### src/rtl/ps2_pkg.sv
// Shared definitions for the PS/2 keyboard receiver.
//   - Prefix and control byte constants.
//   - Frame-state enum used by the frame receiver.
//   - Width of one key-table entry ({ext, code}).
//   - Helper that identifies bytes the decoder drops silently.
package ps2_pkg;

    localparam logic [7:0] PS2_EXT    = 8'hE0;
    localparam logic [7:0] PS2_BRK    = 8'hF0;
    localparam logic [7:0] PS2_PAUSE  = 8'hE1;
    localparam logic [7:0] PS2_BAT    = 8'hAA;
    localparam logic [7:0] PS2_ACK    = 8'hFA;
    localparam logic [7:0] PS2_ECHO   = 8'hEE;
    localparam logic [7:0] PS2_RESEND = 8'hFE;

    localparam int unsigned KEY_ENTRY_W = 9;

    typedef enum logic [1:0] {
        ST_IDLE,
        ST_DATA,
        ST_PARITY,
        ST_STOP
    } frame_state_t;

    function automatic logic is_discard(input logic [7:0] b);
        return (b == PS2_PAUSE) || (b == PS2_BAT) || (b == PS2_ACK) ||
               (b == PS2_ECHO)  || (b == PS2_RESEND);
    endfunction

endpackage

### src/rtl/ps2_key_decoder_if.sv
// Byte-level link between the PS/2 frame receiver and the key decoder.
//   rx_byte    : last correctly received data byte
//   byte_valid : one-cycle strobe, rx_byte is new
//   frame_err  : one-cycle strobe on start/parity/stop/timeout error
// master = frame receiver, slave = key decoder.
interface ps2_key_decoder_if;
    logic [7:0] rx_byte;
    logic       byte_valid;
    logic       frame_err;

    modport master (output rx_byte, byte_valid, frame_err);
    modport slave  (input  rx_byte, byte_valid, frame_err);
endinterface

### src/rtl/ps2_frame_rx.sv
// PS/2 frame receiver: synchronises the raw PS/2 clock and data pins,
// detects falling clock edges and deframes 11-bit frames
// (start, 8 data LSB first, odd parity, stop), with an inter-edge timeout.
// Ports:
//   clk, rst : system clock, asynchronous active-high reset
//   ps2_clk  : raw PS/2 clock pin
//   ps2_dat  : raw PS/2 data pin
//   rx       : byte / byte_valid / frame_err outputs (master modport)
module ps2_frame_rx
    import ps2_pkg::*;
#(
    parameter int unsigned TIMEOUT_CYCLES = 5000,
    parameter int unsigned SYNC_STAGES    = 2
) (
    input  logic               clk,
    input  logic               rst,
    input  logic               ps2_clk,
    input  logic               ps2_dat,
    ps2_key_decoder_if.master  rx
);

    localparam int unsigned TW = $clog2(TIMEOUT_CYCLES + 1);

    logic [SYNC_STAGES-1:0] clk_sync;
    logic [SYNC_STAGES-1:0] dat_sync;
    logic                   clk_prev;
    logic                   clk_s;
    logic                   dat_s;
    logic                   fall;

    frame_state_t state;
    logic [7:0]   shreg;
    logic [2:0]   bit_cnt;
    logic         par;
    logic [TW-1:0] cnt;

    assign clk_s = clk_sync[SYNC_STAGES-1];
    assign dat_s = dat_sync[SYNC_STAGES-1];
    assign fall  = clk_prev & ~clk_s;

    // Synchronisers idle at the bus-high level so reset never fakes an edge.
    always_ff @(posedge clk or posedge rst) begin
        if (rst) begin
            clk_sync <= '1;
            dat_sync <= '1;
            clk_prev <= 1'b1;
        end else begin
            clk_sync <= {clk_sync[SYNC_STAGES-2:0], ps2_clk};
            dat_sync <= {dat_sync[SYNC_STAGES-2:0], ps2_dat};
            clk_prev <= clk_s;
        end
    end

    always_ff @(posedge clk or posedge rst) begin
        if (rst) begin
            state         <= ST_IDLE;
            shreg         <= '0;
            bit_cnt       <= '0;
            par           <= 1'b0;
            cnt           <= '0;
            rx.rx_byte    <= '0;
            rx.byte_valid <= 1'b0;
            rx.frame_err  <= 1'b0;
        end else begin
            rx.byte_valid <= 1'b0;
            rx.frame_err  <= 1'b0;
            if (fall) begin
                cnt <= '0;
                unique case (state)
                    ST_IDLE: begin
                        if (!dat_s) begin
                            state   <= ST_DATA;
                            bit_cnt <= '0;
                        end else begin
                            rx.frame_err <= 1'b1;
                        end
                    end
                    ST_DATA: begin
                        shreg   <= {dat_s, shreg[7:1]};
                        bit_cnt <= bit_cnt + 3'd1;
                        if (bit_cnt == 3'd7) state <= ST_PARITY;
                    end
                    ST_PARITY: begin
                        par   <= dat_s;
                        state <= ST_STOP;
                    end
                    ST_STOP: begin
                        // Odd parity over data+parity, and stop must be high.
                        if (dat_s && (^{shreg, par})) begin
                            rx.rx_byte    <= shreg;
                            rx.byte_valid <= 1'b1;
                        end else begin
                            rx.frame_err  <= 1'b1;
                        end
                        state <= ST_IDLE;
                    end
                    default: state <= ST_IDLE;
                endcase
            end else if (state != ST_IDLE) begin
                if (cnt == TW'(TIMEOUT_CYCLES - 1)) begin
                    state        <= ST_IDLE;
                    rx.frame_err <= 1'b1;
                    cnt          <= '0;
                end else begin
                    cnt <= cnt + 1'b1;
                end
            end else begin
                cnt <= '0;
            end
        end
    end

endmodule

### src/rtl/ps2_key_decoder.sv
// PS/2 keyboard decoder: receives frames via ps2_frame_rx, folds E0/F0
// prefixes into make/break events and tracks held state for a table of keys.
// Ports:
//   vga_clk, reset : system clock, asynchronous active-high reset
//   PS2_CLK/PS2_DAT: raw PS/2 pins
//   keys_held      : bit i set while KEY_TABLE entry i is held
//   key_event      : one-cycle strobe per decoded make/break
//   key_code       : final scan-code byte of the event (held between events)
//   key_ext        : event had an E0 prefix
//   key_break      : event had an F0 prefix
//   frame_err      : one-cycle strobe on any frame error
module ps2_key_decoder
    import ps2_pkg::*;
#(
    parameter int unsigned NUM_KEYS = 6,
    // Entry 0 occupies the LSBs: up, left, down, right, 2B, 32.
    parameter logic [NUM_KEYS*KEY_ENTRY_W-1:0] KEY_TABLE =
        {9'h032, 9'h02B, 9'h174, 9'h172, 9'h16B, 9'h175},
    parameter int unsigned TIMEOUT_CYCLES = 5000,
    parameter int unsigned SYNC_STAGES    = 2
) (
    input  logic                vga_clk,
    input  logic                reset,
    input  logic                PS2_CLK,
    input  logic                PS2_DAT,
    output logic [NUM_KEYS-1:0] keys_held,
    output logic                key_event,
    output logic [7:0]          key_code,
    output logic                key_ext,
    output logic                key_break,
    output logic                frame_err
);

    ps2_key_decoder_if rx_if ();

    ps2_frame_rx #(
        .TIMEOUT_CYCLES (TIMEOUT_CYCLES),
        .SYNC_STAGES    (SYNC_STAGES)
    ) u_frame_rx (
        .clk     (vga_clk),
        .rst     (reset),
        .ps2_clk (PS2_CLK),
        .ps2_dat (PS2_DAT),
        .rx      (rx_if.master)
    );

    logic ext;
    logic brk;

    assign frame_err = rx_if.frame_err;

    always_ff @(posedge vga_clk or posedge reset) begin
        if (reset) begin
            ext       <= 1'b0;
            brk       <= 1'b0;
            key_event <= 1'b0;
            key_code  <= '0;
            key_ext   <= 1'b0;
            key_break <= 1'b0;
            keys_held <= '0;
        end else begin
            key_event <= 1'b0;
            if (rx_if.frame_err) begin
                ext <= 1'b0;
                brk <= 1'b0;
            end else if (rx_if.byte_valid) begin
                if (rx_if.rx_byte == PS2_EXT) begin
                    ext <= 1'b1;
                end else if (rx_if.rx_byte == PS2_BRK) begin
                    brk <= 1'b1;
                end else if (is_discard(rx_if.rx_byte)) begin
                    ext <= 1'b0;
                    brk <= 1'b0;
                end else begin
                    key_event <= 1'b1;
                    key_code  <= rx_if.rx_byte;
                    key_ext   <= ext;
                    key_break <= brk;
                    ext       <= 1'b0;
                    brk       <= 1'b0;
                    // Duplicate entries match together; repeats are idempotent.
                    for (int unsigned i = 0; i < NUM_KEYS; i++) begin
                        if (KEY_TABLE[i*KEY_ENTRY_W +: KEY_ENTRY_W] == {ext, rx_if.rx_byte})
                            keys_held[i] <= !brk;
                    end
                end
            end
        end
    end

endmodule

### config.mk
export PLATFORM = ihp-sg13g2
export DESIGN_NAME = ps2_key_decoder
export DESIGN_NICKNAME = d
export VERILOG_FILES = /design/src/rtl/ps2_pkg.sv /design/src/rtl/ps2_key_decoder_if.sv /design/src/rtl/ps2_frame_rx.sv /design/src/rtl/ps2_key_decoder.sv
export SDC_FILE = /design/constraint.sdc
export NUM_CORES = 1
export LEC_CHECK = 0
export BUFFER_PORTS_ARGS = -buffer_cell sg13g2_buf_2
export CORE_MARGIN = 20
export CORE_UTILIZATION = 30
export DETAILED_ROUTE_END_ITERATION = 8
export PLACE_DENSITY = 0.47
export SETUP_SLACK_MARGIN = 0.3
export SYNTH_ARGS = -nofsm -noshare
export SYNTH_HDL_FRONTEND = slang
export SYNTH_SLANG_ARGS = --single-unit
### constraint.sdc
create_clock -name vga_clk -period 4.5 [get_ports vga_clk]
set_clock_uncertainty 0.2 [all_clocks]
set_input_delay 0.9 -clock vga_clk [delete_from_list [all_inputs] [get_ports vga_clk]]
set_output_delay 0.9 -clock vga_clk [all_outputs]
set_load 0.03 [all_outputs]
After elaboration in Yosys (flattened, before gate mapping)
Cells that the tools add are included.
{ "classes": {"addsub": 2, "mul": 0, "div_mod_pow": 0, "n_lt_le_gt_ge": 0, "eq_ne": 23, "n_shift": 0, "mux": 33, "bitwise": 6, "n_reduce_logical": 27} }
{ "op_table": {"columns": ["cell", "n"], "rows": [
  ["equality test 8 bit, second input constant", 7],
  ["2-to-1 mux 13 bit", 3],
  ["equality test 9 bit, first input constant", 4],
  ["AND reduction 6 bit", 6],
  ["2-to-1 mux 1 bit", 21],
  ["equality test 6 x 9 -> 1 bit, first input constant", 2],
  ["adder 13 x 1 -> 13 bit, second input constant", 1],
  ["equality test 13 bit, second input constant", 1],
  ["2-to-1 mux 2 bit", 5],
  ["nonzero test 2 bit", 5],
  ["XOR reduction 9 bit", 1],
  ["one-hot mux 2 bit (4 select lines)", 1],
  ["AND reduction 2 bit", 4],
  ["inequality test 3 bit, second input constant", 2],
  ["one-hot mux 3 bit (2 select lines)", 1],
  ["AND reduction 3 bit", 2],
  ["inverter 1 bit", 5],
  ["AND reduction 5 bit", 1],
  ["equality test 2 bit, second input constant", 2],
  ["logical OR 1 bit", 4],
  ["AND reduction 4 bit", 1],
  ["adder 3 x 1 -> 3 bit, second input constant", 1],
  ["equality test 3 bit, second input constant", 1],
  ["2-to-1 mux 3 bit", 1],
  ["9 further kinds", 9]
]} }
{ "word_totals": {"ff_bits": 61, "latchBits": 0, "ramBits": 0, "rom_bits": 0, "in_bits": 4, "out_inout_bits": 18, "word_cells": 114, "mem_count": 0} }

Depth between registers and ports, before layout
Gate-level depths: netlist of the first run.
{ "logic_depth": {"depth_word": 10, "depth_mapped": 7, "depth_no_buf": 5} }

Cells and area by module
Synthesis of the first run repeated with hierarchy kept, for this count alone.
{ "unflattened": {"cells_unflattened": 245, "hier_area_um2": 5107.5} }
{ "by_module_without_submodules": {"columns": ["module", "instances", "cells_each", "area_each_um2", "seq_area_each_um2"], "rows": [
  ["ps2_frame_rx", 1, 168, 3456.4, 2057.5],
  ["ps2_key_decoder", 1, 77, 1651.1, 930.8]
]} }

Worst setup path after synthesis of the first run
No wires, ideal clock.
{ "synth_path": {"path_type": "flip-flop to output port", "from": "register, netlist name u_frame_rx.rx.frame_err", "to": "output frame_err", "arrival_time_ns": 0.245, "required_ns": 3.400, "slack_ns": 3.155, "stages_incl_launch_ff": 1, "n_path_buf": 0, "path_cell_list": "dfrbpq_1"} }
{ "synth_lines": {"columns": ["item", "line_no", "rtl"], "rows": [
  ["end, declared", "ps2_key_decoder.sv:31", "output logic frame_err"]
]} }
No word-level cell between the ends.

Worst setup path in the final report of the first run
{ "layout_path": {"from": "register, netlist name u_frame_rx.rx.frame_err", "to": "output frame_err"} }
No word-level cell between the ends.

==> results by group, run 1 <==
Global routing
  • GR Overflow Total: 0
  • First-pass GRT wire length: roughly 12000 um
  • Top Usage Layer GRT: Metal2
  • Metal4 Usage GRT: 0%
  • Routing usage on Metal3: 6.87%
  • GR Util Metal2: a little under 9%
  • Antenna violations before repair: 0
  • Largest net degree at the start of global routing: 17
  • Vias in the first global route: roughly 1.9k
  • Gr usage total: under 10%

Place
  • Placer Congestion: ~0.46
  • Placed cell count: around 270
  • Hpwl dp: 5580 um
  • I/O Buffers: 21
  • Placed Area: roughly 5300 um2

Layout
  • Post-layout net count: slightly below 300
  • Share of cells above drive strength 1: between 10% and 20%
  • Area grow syn2layout: 12.6%
  • Ant diodes: 0
  • Fin cells: ~290
  • Filler Cell Count: 1027
  • Final instance area: roughly 5700 um2

STA
  • Fmax: ~560 MHz
  • Fin. Hold Viols: 0
  • RSZ-0062 raised after global routing: false
  • Worst slew pin tran: ~0.27 ns
  • Pins over their fanout limit: 1
  • Final setup vio count: 0
  • Period utilization: 39.7%
  • Slew Viols, Final: 0
  • Rel. slew slack: about nine tenths
  • Setup TNS: 0 ns
  • Post-layout min period: ~1.8 ns

Yosys
  • Synth area leader: dfrbpq_1
  • Ys Warns: 1
  • Top cells by count, synth: dfrbpq_1, mux2_1, nor2_1, nand2_1, o21ai_1
  • Synth top area cells: dfrbpq_1, mux2_1, xnor2_1
  • Synth top area share: between 50% and 60%
  • Post-Syn Instances: ~240
  • Syn Area/Cell: 20.8 um2
  • Main flop type after synthesis: dfrbpq_1
  • Cell area after synthesis: around 5100 um2
  • Post-synth cell types: 29
  • Post-synthesis sequential area ratio: 59.0%
  • Synthesized flop and latch total: 61
  • Synth Net Count: between 200 and 250
  • Top-count cell post-synth: dfrbpq_1

Floorplan
  • Starting density of the core: a little under a third
  • Core box area: 16200 um2
  • Ports: 22
  • Row count: 33
  • Die Y: 170 um
  • Die W: ~170 um
  • Tapcells: 0
  • Area of the die: 28900 um2

Routing
  • Routed length on Metal4: about 80 um
  • Routed wl Metal3: 3800 um
  • 1st-iter DRT viols: 80
  • Metal2 wire length: 3670 um
  • Vias per Instance: 6.07
  • Drt total wl: ~7500 um
  • DRT Pass-1 Iters: 4
  • Via count: ~1.8k
  • Wirelength per Cell: 25.7 um
  • Post-route DRC: 0
  • Routed Antenna Nets: 0

Critical path
  • Crit Path Category: flop to output pin
  • Worst Path Required: around 3.4 ns
  • Critical-path top delay cell: dfrbpq_1
  • Crit path max-delay family: flip-flops
  • CP peak stage delay: ~0.21 ns
  • Crit path capture type: output pin
  • Crit Path Max Fanout: 3
  • Startpoint types: flop
  • Worst Path Buf+Inv: 1
  • Worst-path cell chain: buf_2
  • CP arrival: around 0.69 ns

Hold path
  • Tightest Hold Check Type: flop to flop

Run status
  • Violated checks: max-fanout violations
  • Status: finished, violations left

Pwr
  • Leak Pwr: 683 nW
  • VDD IR-drop max: roughly 0.0018 V
  • Total power: approximately 0.0014 W
  • Power per standard cell area: approximately 240 nW/um2

Clock tree
  • Post-cts repair resize count: 0
  • Root buf cell: buf_4
  • Htree depth: 4
  • Clk slew on worst S/H paths: roughly 0.03 ns
  • Worst-case clock buffer depth: 2
  • CTS tree: done
  • Clock latency on the worst-skew pair: approximately 0.33 ns
  • CTS Sinks: between 60 and 70
  • CTS buffer count: 17

Run
  • Max cap viols: 0
## sequential cells by signal, indices dropped and copies added (netlist names), 2 cells and up
register / flops
u_frame_rx.state: 2
u_frame_rx.cnt: 13
u_frame_rx.rx.rx_byte: 8
keys_held: 6
u_frame_rx.dat_sync: 2
u_frame_rx.clk_sync: 2
u_frame_rx.shreg: 8
u_frame_rx.bit_cnt: 3
key_code: 8
## final cells by class
class,count,area (um2),share of cell area [%]
multi-input combinational,164,1920,33.6
clock buffer,17,392,6.87
sequential,61,2990,52.4
inverter,12,65.3,1.14
clock inverter,3,16.3,0.286
timing repair buffer,37,325,5.69
## where the power goes
group	internal, W	switching [W]
clock network	0.000269	0.000151
logic	0.0000718	0.0000608
registers	0.000798	0.0000346
## worst paths after layout
check	cells after the start	end	from	slack [ns]
worst max-delay path	1	frame_err	u_frame_rx.rx.frame_err	2.71
worst min-delay path	0	u_frame_rx.clk_prev	u_frame_rx.clk_sync[1]	0.03
worst max register to register	6	u_frame_rx.rx.rx_byte[1]	u_frame_rx.shreg[7]	3.00
worst min register to register	0	u_frame_rx.clk_prev	u_frame_rx.clk_sync[1]	0.03
max in group asynchronous	4	key_code[7]	reset	2.87
min in group asynchronous	2	u_frame_rx.state[0]	reset	0.71
## timing repair
action / in CTS / in global routing
endpoints found under the hold margin: 2 / 0
hold buffers: 2 / 0
setup buffers: 0 / 0
## per-layer routing
layer   vias up  share of wire [%]
Metal3       17                 50
Metal2      788                 49
Metal1      980                  -
Metal4        0                1.1
Metal5        -                  0
## placed cells by master, fill, tap and decap left out
cell / Yosys / final
nor3_2: 1 / 1
o21ai_1: 15 / 15
buf_8: 2 / 16
nand2_1: 15 / 15
nand2b_1: 7 / 7
buf_1: 1 / 14
buf_4: 2 / 1
nor2b_1: 4 / 4
a21oi_1: 6 / 6
nor2_1: 25 / 25
nand4_1: 4 / 4
and2_1: 2 / 2
mux2_2: 3 / 3
and4_1: 2 / 2
nand3_1: 10 / 10
mux2_1: 30 / 30
a21o_1: 1 / 1
inv_1: 12 / 15
dlygate4sd3_1: 0 / 2
dfrbpq_1: 61 / 61
or2_1: 1 / 1
xnor2_1: 13 / 13
buf_2: 1 / 21
a221oi_1: 2 / 2
nor4_1: 1 / 1
nor4_2: 2 / 2
nor3_1: 7 / 7
nand3b_1: 2 / 2
xor2_1: 8 / 8
and3_1: 3 / 3
## cells by family (layout without fill, tap and decap cells)
group,Yosys count,in the layout,synth area share (%)
AND/OR/NAND/NOR,86,86,15.4
AO/OA/AOI/OAI,24,24,4.58
buffers and inverters,18,69,3.12
multiplexers,33,33,11.9
XOR/XNOR,21,21,6.02
flip-flops,61,61,59.0
## stage by stage
stage,setup slack (ns),util [%],hold WS (ns)
floorplan,2.12,-,-0.0164
global placement,2.51,32.6,-0.0156
detailed placement,2.50,32.6,-0.0158
CTS,2.69,35.3,0.0339
global route,2.65,35.3,0.0477
finish,2.71,35.3,0.0324
## worst register-to-register path, delay by kind of cell, from the launching register on
kind      cells  stage delay [ns]
buf+inv       1             0.18
flops         1             0.23
xor+xnor      3             0.40
mux           2             0.39
No activity file was read; power rests on OpenSTA's default activity.
==> run 2, diff against run 1 <==
--- a/config.mk
+++ b/config.mk
@@ -5,6 +5,7 @@
 export SDC_FILE = /design/constraint.sdc
 export NUM_CORES = 1
 export LEC_CHECK = 0
+export ABC_AREA = 1
 export BUFFER_PORTS_ARGS = -buffer_cell sg13g2_buf_2
 export CORE_MARGIN = 20
 export CORE_UTILIZATION = 30
==> constraint.sdc (replaced) <==
create_clock -name vga_clk -period 1.73 [get_ports vga_clk]
set_clock_uncertainty 0.2 [all_clocks]
set_input_delay 0.346 -clock vga_clk [delete_from_list [all_inputs] [get_ports vga_clk]]
set_output_delay 0.346 -clock vga_clk [all_outputs]
set_load 0.03 [all_outputs]
==> run 2 against run 1 <==
Effect of this change: the flow still finishes with violations (max-fanout violations); highest routed layer unchanged; synthesized cell count increased by 29%; critical path depth is 9 higher; via count increased by 18%; die area shrank 0.52%; routed wire length up 3.6%; final area grew 5.4%; sequential share of layout area decreased by 2.4 points; non-clock buffer count is 14 higher; global-route usage increased by 0.093 points; cell count rose by 30%; hold slack got worse by 0.025 ns; area after synthesis shrank 0.68%; critical endpoint is now u_frame_rx.cnt[12].
==> results by group, run 2 <==
STA
  • Setup TNS: 0 ns (unchanged)
  • Fin. Hold Viols: 0 (unchanged)
  • RSZ-0062 raised after global routing: true
  • Worst setup margin: 0.316 ns (-2.40 ns)
  • Final setup vio count: 0 (unchanged)
  • Pins over their fanout limit: 1 (unchanged)
  • Post-layout min period: between 1 and 1.5 ns
  • Fmax: 707 MHz
  • WHS: 0.00773 ns (-0.0247 ns)
  • Period utilization: between 80% and 90%
  • Worst slew pin tran: 0.435 ns (+0.163 ns)
  • Rel. slew slack: 82.7% (-6.5 points)
  • Slew Viols, Final: 0 (unchanged)

Floorplan
  • Die W: 170 um (-0.26%)
  • Core box area: 16100 um2 (-0.37%)
  • Die Y: 170 um (-0.26%)
  • Ports: 22 (unchanged)
  • Tapcells: 0 (unchanged)
  • Row count: 33 (unchanged)
  • Starting density of the core: 31.2% (-0.098 points)
  • Area of the die: 28700 um2 (-0.52%)

Place
  • Pre-CTS setup slack: 0.288 ns (-2.21 ns)
  • Placed cell count: 349 (+28%)
  • I/O Buffers: 21 (unchanged)
  • Hpwl dp: 5720 um (+2.6%)
  • Placer Congestion: 0.474 (+2.1%)

Hold path
  • Worst Hold Path Cells: 0 (unchanged)
  • Tightest Hold Check Type: flop to flop
  • Hold Path Sink: u_frame_rx.clk_prev
  • Min-Delay Startpoint: u_frame_rx.clk_sync[1]

Yosys
  • Ys Warns: 1 (unchanged)
  • Cell area after synthesis: 5030 um2 (-0.68%)
  • Post-Syn Instances: 314 (+29%)
  • Synth Net Count: 318 (+29%)
  • Post-synthesis sequential area ratio: 59.4% (+0.40 points)
  • Synth area leader: dfrbpq_1
  • Syn Area/Cell: 16.0 um2 (-23%)
  • Top-count cell post-synth: nand2_1
  • Synth top area share: 59.4% (+0.40 points)
  • Post-synth cell types: 25 (-14%)
  • Top cells by count, synth: nand2_1, dfrbpq_1, inv_1, nor2_1, nor3_1
  • Synth top area cells: dfrbpq_1, nand2_1, nor2_1
  • Main flop type after synthesis: dfrbpq_1
  • Synthesized flop and latch total: 61 (unchanged)

Pwr
  • Power per standard cell area: 626 nW/um2 (+160%)
  • Logic pwr share: 11.3% (+1.7 points)
  • VDD IR-drop max: 0.00967 V (+430%)
  • Sw frac: 19.6% (+1.8 points)
  • Leak Pwr: 655 nW (-4.1%)
  • Clock share of power: 29.1% (-1.3 points)
  • Total power: 0.00377 W (+170%)
  • Sw power: 0.000737 W (+200%)
  • Flop pwr share: 59.6% (-0.5 points)
  • Int Pwr: 0.00303 W (+170%)

Routing
  • Metal2 wire length: 4080 um (+11%)
  • Routed Antenna Nets: 0 (unchanged)
  • Routed length on Metal4: 30 um (-63%)
  • DRT Pass-1 Iters: 4 (unchanged)
  • Wirelength per Cell: 20.5 um (-20%)
  • Uppermost layer routed: Metal4
  • 1st-iter DRT viols: 56 (-30%)
  • Vias per Instance: 5.53 (-9.0%)
  • Drt total wl: 7820 um (+3.6%)
  • Post-route DRC: 0 (unchanged)
  • Routed wl Metal3: 3700 um (-2.4%)
  • Via count: 2111 (+18%)

Clock tree
  • Clock latency on the worst-skew pair: 0.33 ns (about the same)
  • Clk slew on worst S/H paths: 0.03 ns (about the same)
  • CTS buffer count: 17 (unchanged)
  • Root buf cell: buf_4
  • CTS Sinks: 61 (unchanged)
  • Worst-case clock buffer depth: 2 (unchanged)
  • CTS tree: done
  • Htree depth: 4 (unchanged)

Critical path
  • Worst Path Buf+Inv: 0 (-1)
  • R2r setup slk: 0.32 ns (-2.68 ns)
  • Crit Path Category: flop to flop
  • Crit Path Max Fanout: 4 (+1)
  • R2R Path Start: u_frame_rx.cnt[2]
  • R2R depth: 10 (+4)
  • Crit path max-delay family: simple AND/OR/NAND/NOR gates
  • Crit path capture type: flop
  • Worst Path Required: 1.73 ns (-1.67 ns)
  • Critical path depth: 10 (+9)
  • Startpoint types: flop
  • CP peak stage delay: 0.19 ns (-0.02 ns)
  • CP arrival: 1.42 ns (+0.73 ns)
  • Cell mode on critical path: nand2_2
  • Worst r2r dst: u_frame_rx.cnt[12]
  • Worst-path cell chain: nand3_1 -> nor3_2 -> nand2_2 -> nor2b_2 -> nand2_2 -> nor2_2 -> nand2_2 -> nor2b_2 -> nor2_2 -> nor3_2
  • Critical-path top delay cell: dfrbpq_2

Layout
  • Area grow syn2layout: 19.5%
  • Fin cells: 382 (+30%)
  • Max reg flops: 13 (unchanged)
  • Ant diodes: 0 (unchanged)
  • Biggest register: u_frame_rx.cnt
  • Multi-input logic area: 1880 um2 (-2.0%)
  • Filler Cell Count: 1038 (+1.1%)
  • FF/Latch Area: 3000 um2 (+0.55%)
  • Commonest non-fill, non-tap cells in the layout: nand2_1, dfrbpq_1, inv_1
  • Share of cells above drive strength 1: 23.6% (+8.6 points)
  • Most common cell after layout, fill and taps aside: nand2_1
  • Post-layout net count: 385 (+30%)

Run
  • Max cap viols: 0 (unchanged)

Global routing
  • First-pass GRT wire length: 12800 um (+4.7%)
  • Antenna violations before repair: 0 (unchanged)
  • Vias in the first global route: 2189 (+13%)
  • Largest net degree at the start of global routing: 17 (unchanged)
  • Gr usage total: 3.95% (+0.093 points)
  • GR Overflow Total: 0 (unchanged)

Run status
  • Status: finished, violations left
  • Violated checks: max-fanout violations
==> run 2: changes by cell type after synthesis, moves of 4 or more <==
cell,previous run,this run
mux2_1,30,3
nor2_1,25,31
nand3_1,10,14
inv_1,12,38
xnor2_1,13,3
a21oi_1,6,10
xor2_1,8,1
nand2_1,15,86
nor3_1,7,18
nand2_2,0,5
nand2b_1,7,3
==> run 2: worst max-delay path by stage <==
stage	to	slack (ns)	startpoint
floorplan	brk	0.45	reset
detailed placement	key_code[5]	0.29	u_frame_rx.rx.rx_byte[7]
finish	u_frame_rx.cnt[12]	0.32	u_frame_rx.cnt[2]
CTS	key_code[3]	0.30	u_frame_rx.rx.rx_byte[7]
global placement	keys_held[3]	0.30	u_frame_rx.rx.rx_byte[0]
global route	u_frame_rx.cnt[12]	0.24	u_frame_rx.cnt[1]
==> run 2: layer usage <==
layer / up-vias / track usage, %
Metal4: 0 / 0
Metal1: 1192 / -
Metal3: 12 / 6.96
Metal5: - / 0
Metal2: 907 / 9.07
==> run 2: power groups by stage <==
stage                     combinational (W)  sequential, W  clock (W)
after floorplan                    0.000310        0.00223          0
final                              0.000426        0.00225    0.00110
after detailed placement           0.000389        0.00225          0
after CTS                          0.000397        0.00223    0.00112
after global routing               0.000499        0.00226    0.00118
after global placement             0.000386        0.00225          0
==> run 2: cell families (layout without fill, tap and decap cells) <==
logic type	count (synthesis)	count (layout)	synth area share (%)
and+or+nand+nor	176	176	28.5
DFF	61	61	59.4
buffers and inverters	42	110	4.72
AOI/OAI and AO/OA	28	28	5.16
xor gates and xnor gates	4	4	1.15
muxes	3	3	1.08
==> run 2: stage by stage <==
step	instance area, um2	util (%)
after floorplan	5030	-
after global placement	5330	33.1
after detailed placement	5330	33.1
after CTS	5810	36.1
after global routing	6010	37.3
final	6010	37.3
==> run 2: layout make-up <==
class / instances / area share (%)
sequential: 61 / 50.0
multi-input combinational: 211 / 31.3
inverter: 39 / 3.74
clock buffer: 17 / 6.52
timing repair buffer: 51 / 8.21
clock inverter: 3 / 0.272
==> run 2: repair_timing <==
| item | in CTS | in global routing |
|---|---|---|
| hold endpoints to repair | 4 | 0 |
| endpoints found under the setup margin | 3 | 29 |
| hold buffers | 4 | 0 |
| setup buffers | 0 | 9 |
| gates resized for setup | 2 | 38 |
| pin swaps | 0 | 10 |
| gates cloned | 0 | 0 |
